$ cat src/rtl/mem_if_pkg.sv
// Shared constants and state encoding for the cache/memory arbitration path.
package mem_if_pkg;
  localparam int LINE_W = 256;
  localparam int ADDR_W = 32;

  typedef enum logic [1:0] {IDLE, MEM, DONE} state_e;

  localparam logic PORT_I = 1'b0;
  localparam logic PORT_D = 1'b1;
endpackage

$ cat src/rtl/rr_arbiter2.sv
// Two-way pick: round-robin on ties (RR_EN=1) or fixed priority to port 1.
module rr_arbiter2 #(
  parameter bit RR_EN = 1'b1
) (
  input  logic       clk_i,
  input  logic       rst_i,
  input  logic [1:0] req,
  input  logic       take,
  output logic       win,
  output logic       valid
);
  logic last_q;

  always_comb begin
    valid = |req;
    if (&req) win = RR_EN ? ~last_q : 1'b1;
    else      win = req[1];
  end

  // Starts at 1 so port 0 takes the first tie.
  always_ff @(posedge clk_i or posedge rst_i) begin
    if (rst_i)     last_q <= 1'b1;
    else if (take) last_q <= win;
  end
endmodule

$ cat src/rtl/mem_arbiter.sv
// Shares one line-wide memory port between icache (port 0) and dcache (port 1);
// one transaction at a time: IDLE -> MEM (until ack or timeout) -> DONE.
module mem_arbiter #(
  parameter int LINE_W  = mem_if_pkg::LINE_W,
  parameter int ADDR_W  = mem_if_pkg::ADDR_W,
  parameter int TIMEOUT = 64,
  parameter bit RR_EN   = 1'b1
) (
  input  logic              clk_i,
  input  logic              rst_i,
  input  logic              p0_enable_i,
  input  logic              p0_write_i,
  input  logic [ADDR_W-1:0] p0_addr_i,
  input  logic [LINE_W-1:0] p0_data_i,
  output logic [LINE_W-1:0] p0_data_o,
  output logic              p0_ack_o,
  input  logic              p1_enable_i,
  input  logic              p1_write_i,
  input  logic [ADDR_W-1:0] p1_addr_i,
  input  logic [LINE_W-1:0] p1_data_i,
  output logic [LINE_W-1:0] p1_data_o,
  output logic              p1_ack_o,
  output logic              mem_enable_o,
  output logic              mem_write_o,
  output logic [ADDR_W-1:0] mem_addr_o,
  output logic [LINE_W-1:0] mem_data_o,
  input  logic [LINE_W-1:0] mem_data_i,
  input  logic              mem_ack_i,
  output logic              grant_o,
  output logic              busy_o,
  output logic              timeout_o
);
  import mem_if_pkg::state_e;
  import mem_if_pkg::IDLE;
  import mem_if_pkg::MEM;
  import mem_if_pkg::DONE;
  import mem_if_pkg::PORT_I;
  import mem_if_pkg::PORT_D;

  localparam int               CNT_W   = $clog2(TIMEOUT + 1);
  localparam logic [CNT_W-1:0] CNT_MAX = CNT_W'(TIMEOUT - 1);

  state_e           state_q, state_d;
  logic [CNT_W-1:0] cnt_q;
  logic             win, req_any, take;

  assign take = (state_q == IDLE) && req_any;

  rr_arbiter2 #(.RR_EN(RR_EN)) u_arb (
    .clk_i (clk_i),
    .rst_i (rst_i),
    .req   ({p1_enable_i, p0_enable_i}),
    .take  (take),
    .win   (win),
    .valid (req_any)
  );

  always_ff @(posedge clk_i or posedge rst_i) begin
    if (rst_i) state_q <= IDLE;
    else       state_q <= state_d;
  end

  always_comb begin
    state_d = state_q;
    case (state_q)
      IDLE:    if (req_any) state_d = MEM;
      MEM:     if (mem_ack_i || cnt_q == CNT_MAX) state_d = DONE;
      DONE:    state_d = IDLE;
      default: state_d = IDLE;
    endcase
  end

  always_comb begin
    mem_enable_o = (state_q == MEM);
    busy_o       = (state_q != IDLE);
    p0_ack_o     = (state_q == DONE) && (grant_o == PORT_I);
    p1_ack_o     = (state_q == DONE) && (grant_o == PORT_D);
  end

  // Command is latched once at grant; requester inputs are ignored until IDLE.
  always_ff @(posedge clk_i or posedge rst_i) begin
    if (rst_i) begin
      grant_o     <= 1'b0;
      mem_write_o <= 1'b0;
      mem_addr_o  <= '0;
      mem_data_o  <= '0;
      cnt_q       <= '0;
      timeout_o   <= 1'b0;
      p0_data_o   <= '0;
      p1_data_o   <= '0;
    end else begin
      if (take) begin
        grant_o     <= win;
        mem_write_o <= win ? p1_write_i : p0_write_i;
        mem_addr_o  <= win ? p1_addr_i  : p0_addr_i;
        mem_data_o  <= win ? p1_data_i  : p0_data_i;
      end
      if (state_q == MEM) begin
        if (mem_ack_i) begin
          cnt_q <= '0;
          if (!mem_write_o) begin
            if (grant_o == PORT_D) p1_data_o <= mem_data_i;
            else                   p0_data_o <= mem_data_i;
          end
        end else if (cnt_q == CNT_MAX) begin
          cnt_q     <= '0;
          timeout_o <= 1'b1;
        end else begin
          cnt_q <= cnt_q + CNT_W'(1);
        end
      end
    end
  end
endmodule

$ cat config.mk
export PLATFORM = ihp-sg13g2
export DESIGN_NAME = mem_arbiter
export DESIGN_NICKNAME = d
export VERILOG_FILES = /design/src/rtl/mem_if_pkg.sv /design/src/rtl/rr_arbiter2.sv /design/src/rtl/mem_arbiter.sv
export SDC_FILE = /design/constraint.sdc
export NUM_CORES = 2
export LEC_CHECK = 0
export BUFFER_PORTS_ARGS = -buffer_cell sg13g2_buf_2
export CAP_MARGIN = 30
export CORE_AREA = 20 20 545 548
export DETAILED_ROUTE_END_ITERATION = 10
export DIE_AREA = 0 0 565 568
export HOLD_SLACK_MARGIN = 0.12
export PLACE_DENSITY_LB_ADDON = 0.12
export SYNTH_ARGS = -nofsm -noshare
export SYNTH_HDL_FRONTEND = slang
export SYNTH_SLANG_ARGS = --single-unit
$ cat constraint.sdc
create_clock -name clk_i -period 16.9 [get_ports clk_i]
set_input_delay 1.69 -clock clk_i [delete_from_list [all_inputs] [get_ports clk_i]]
set_output_delay 1.69 -clock clk_i [all_outputs]
set_load 0.02 [all_outputs]
Word-level counts from Yosys, hierarchy flattened --
Index checks and enable logic that the tools add are counted.
Word-level totals: bits in registers 813, bits of input ports 839, output and inout port bits 807, logic and storage cells 41
Operators by class: add/subtract/negate cells 1, equal/unequal tests 5, mux-type cells 9, bitwise logic cells 4, reductions and logical operators 12
Operator list (number):
- $mux 256 | 1
- $mux 32 | 1
- $mux 7 | 2
- $reduce_and 4->1 | 2
- $add 7x1->7 const B | 1
- $eq 7x6->1 const B | 1
- $mux 2 | 2
- $not 1->1 | 4
- $pmux 2 s2 | 1
- $reduce_and 2->1 | 2
- $logic_and 1x1->1 | 3
- $reduce_and 3->1 | 1
- $eq 2x1->1 const B | 1
- $eq 2x2->1 const B | 1
- $logic_not 2->1 | 1
- $mux 1 | 2
- $ne 2x1->1 const B | 1
- $ne 2x2->1 const B | 1
- $reduce_bool 2->1 | 1
- $reduce_or 2->1 | 1
- $logic_or 1x1->1 | 1

Logic depth before layout (Yosys ltp) --
depth in word-level cells 4, mapped depth 7, gate-level depth less buffers 4

Cells and area by module --
From an unflattened synthesis, not the netlist that was laid out.
Second synthesis, totals: cells, all modules 2095, area, all modules 62939.7 um^2
Modules (own cells, without submodules):
- mem_arbiter | instances 1, cells an instance 2087, area an instance 62832.7 um^2, sequential area each 39778.9 um^2
- rr_arbiter2 | instances 1, cells an instance 8, area an instance 107.0 um^2, sequential area each 49.0 um^2

Worst setup path after synthesis --
Ideal clock, no wire load.
kind input -> register, from input port mem_ack_i, to register p0_data_o[100], setup time 122 ps, data arrival time 2429 ps, required time 16778 ps, setup slack 14349 ps, cell stages on the path 7, path buffers 4, path through buf_8 > inv_2 > nor4_2 > buf_4 > buf_8 > buf_8 > mux2_1
Between the ends: word-level cells in the longest chain between the ends 1
RTL lines:
- start, declared | RTL line mem_arbiter.sv:28 | input logic mem_ack_i,
- $reduce_and 4->1 (no source line)
- end signal, assigned | RTL line mem_arbiter.sv:103 | else p0_data_o <= mem_data_i;
- end, declared | RTL line mem_arbiter.sv:15 | output logic [LINE_W-1:0] p0_data_o,
Every way passes these cells. A chain may end at the register's enable or synchronous reset.

Worst setup path in the final report --
from input port mem_ack_i, to register p0_data_o[122]
The elaborated chain is that of the path after synthesis.

==> summary.txt <==
Clock tree
  – Setup Buffers After CTS: 0
  – Worst-skew pair later-pin latency: 0.39 ns
  – CTS tree: built
  – Clk pin slew, worst setup/hold paths: 0.03 ns
  – CTS max path bufs: 3
  – Cts repair resizes: 0
  – Clock sinks: 813
  – Clk root buf: buf_16
  – Num CTS Buffers: 119
  – Htree depth: 4
  – CTS Hold Bufs: 0

Timing
  – Final WS setup: 12.94 ns
  – Max-fanout violation count: 1
  – Post-layout min period: 3.962 ns
  – Final setup viols: 0
  – Final setup TNS: 0 ns
  – Number of max-slew violations in the final report: 0
  – Fin. Hold Viols: 0
  – Layout Skew: 0.01447 ns
  – FMAX: 252.4 MHz
  – Slew Limit Headroom: 0.6933
  – RSZ-0062 raised after global routing: no
  – Least-Margin Pin Slew: 0.7691 ns
  – Final critical-path share of the clock period: 0.2344

Drt
  – Metal2 wire length: 137300 µm
  – DR pass1 iterations: 5
  – Drt via density: 6.470
  – Routed wl Metal4: 6288 µm
  – Initial drt markers: 2181
  – WL Metal3: 143700 µm
  – Routed Wire Length: 287600 µm
  – # DRC: 0
  – WL per Instance: 55.36 µm
  – Total number of vias: 33.61k
  – Final ANT Viol Nets: 0

Synthesis
  – Top post-synthesis cells by area: dfrbpq_1, mux2_1, a221oi_1
  – Syn Nets: 3993
  – Synth top area share: 0.5912
  – Post-Syn Instances: 3154
  – Cell area after synthesis: 0.06738 mm²
  – Yosys cell types: 27
  – Mean Syn Cell Area: 21.36 µm²
  – Synth area leader: dfrbpq_1
  – Synthesis warning total: 1
  – FF+latch count, synth: 813
  – Sequential-to-total area share from yosys stat: 0.5912

Floorplanning
  – DIE HEIGHT: 568 µm
  – I/O pin count: 1646
  – Die area: 0.3209 mm²
  – Starting density of the core: 0.2462
  – Tap cells: 0
  – Die width: 565 µm
  – CORE AREA: 0.2737 mm²
  – Row count: 138

Global routing
  – Total gr overflow: 0
  – Vias in the first global route: 35.96k
  – Pin count of the biggest net entering global routing: 17
  – Total GRT Usage: 0.1102
  – First-pass GRT wire length: 371000 µm
  – Initial antenna violation count: 0

Worst setup path
  – R2r worst-path depth: 12
  – CP Class: input pin to flop
  – CP startpoint kind: input pin
  – CP required: 17.16 ns
  – Buf/Inv on CP: 8
  – R2R Path End: p1_data_o[114]
  – Most common cell on crit path: buf_1
  – Crit path max fanout: 8
  – Slowest-stage cell, CP: nor4_2
  – CP max stage delay: 0.64 ns
  – Worst path cell trace: buf_2 > inv_2 > nor4_2 > buf_1 > buf_1 > buf_1 > buf_1 > buf_1 > buf_1 > mux2_1
  – CP Depth: 10
  – CP arrival: 4.23 ns
  – CP Capture Type: flop
  – Crit path max-delay family: buffers and inverters
  – R2R setup slack: 14.02 ns
  – Reg-to-reg startpoint: state_q[0]

Placed design
  – IO Port Bufs: 1645
  – Dpl ws: 12.34 ns
  – HPWL Detailed: 249700 µm
  – GPL Wtd Cong: 0.6658

Pwr
  – Maximum vdd drop: 1.126 mV
  – Power Density: 99.43 mW/mm²
  – Leak: 12140 nW

Min path
  – End point of the worst hold path: cnt_q[6]
  – HP Start: cnt_q[6]
  – Worst Hold Depth: 2
  – Worst Hold Class: flop to flop

Cells and area
  – Synth-to-layout area growth: 31.95%
  – Final nets: 6025
  – N_diodes: 0
  – Share of cells above drive strength 1: 0.3424

Status
  – Status: complete, but fails checks
  – Failing checks: max-fanout violations

Flow run
  – Max-Cap Viols: 0
kinds of logic (layout without fill, tap and decap cells):
| family | Yosys count | count (layout) | synth area share |
|---|---|---|---|
| AO/OA/AOI/OAI | 882 | 882 | 0.1499 |
| buffers and inverters | 626 | 2667 | 0.07733 |
| flip-flops | 813 | 813 | 0.5912 |
| multiplexers | 512 | 512 | 0.1379 |
| AND/OR/NAND/NOR | 321 | 321 | 0.04371 |
worst min-delay path, cell delays in order (launching register included):
cell and delay (ns):
dfrbpq_1 0.18, inv_1 0.03, a21oi_1 0.03
through the flow:
step	power (mW)	instance area [µm²]	instances	utilization	hold slack (ns)
after global placement	7.156	83030	5065	0.3034	0.2665
after CTS	8.878	88910	5195	0.3249	0.2771
after detailed placement	7.139	83030	5065	0.3034	0.2699
after global routing	9.195	88910	5195	0.3249	0.3020
after floorplan	5.787	67380	3154	-	0.2553
final	8.840	88910	5195	0.3249	0.2779
placed cells by master, fill, tap and decap left out, drive strengths merged:
cell type	synthesis	final
a21o	2	2
a21oi	4	4
a221oi	289	289
a22oi	289	289
and2	289	289
buf	327	2368
dfrbpq	813	813
inv	299	299
mux2	512	512
nand2	4	4
nand2b	4	4
nand3	8	8
nand4	3	3
nor2	2	2
nor2b	1	1
nor3	4	4
nor4	1	1
o21ai	298	298
or2	1	1
or3	1	1
or4	3	3
metal layers:
layer   global-route usage  share of wire  vias up
Metal2              0.2421           0.48    16720
Metal3              0.2000           0.50      737
Metal5           0.0002405         0.0010        -
Metal1                   -              -    16140
Metal4            0.001673          0.022       16
Yosys cell counts:
library cell / instances
buf_2: 183
buf_8: 47
nor4_2: 1
a21oi_1: 4
dfrbpq_1: 813
or4_1: 3
inv_4: 1
buf_4: 14
nor3_1: 4
a21o_1: 2
nand2_1: 4
o21ai_1: 298
or3_1: 1
or2_1: 1
nand3_1: 8
mux2_1: 512
nand2b_2: 1
inv_1: 297
and2_1: 289
nand2b_1: 3
inv_2: 1
nor2b_1: 1
buf_1: 83
nand4_1: 3
a22oi_1: 289
nor2_1: 2
a221oi_1: 289
flip-flops by register name, summed over array words and instances, names as in the netlist:
signal,cells
u_arb.last_q,1
state_q,2
cnt_q,7
mem_write_o,1
grant_o,1
p1_data_o,256
mem_addr_o,32
mem_data_o,256
timeout_o,1
p0_data_o,256
final cells by class:
class | count | area (µm²)
repair buffers | 2238 | 19230
multi-input cells | 1715 | 22340
fillers | 17830 | 184800
inverters | 299 | 1635
clock buffers | 130 | 5875
flip-flops and latches | 813 | 39830
worst max path at each step:
stage	startpoint	endpoint	slack, ns
floorplan	rst_i	cnt_q[0]	1.38
global placement	mem_ack_i	p0_data_o[126]	12.45
detailed placement	mem_ack_i	p0_data_o[122]	12.34
CTS	mem_ack_i	p0_data_o[122]	12.92
global route	p1_enable_i	mem_data_o[244]	12.78
finish	mem_ack_i	p0_data_o[122]	12.94
report_power, final:
group / total (mW) / switching (mW) / internal [mW]
Sequential: 4.24 / 0.359 / 3.88
Combinational: 2.85 / 1.75 / 1.10
Clock: 1.74 / 0.621 / 1.11
Total: 8.84 / 2.73 / 6.10
No activity file was read; power rests on OpenSTA's default activity.
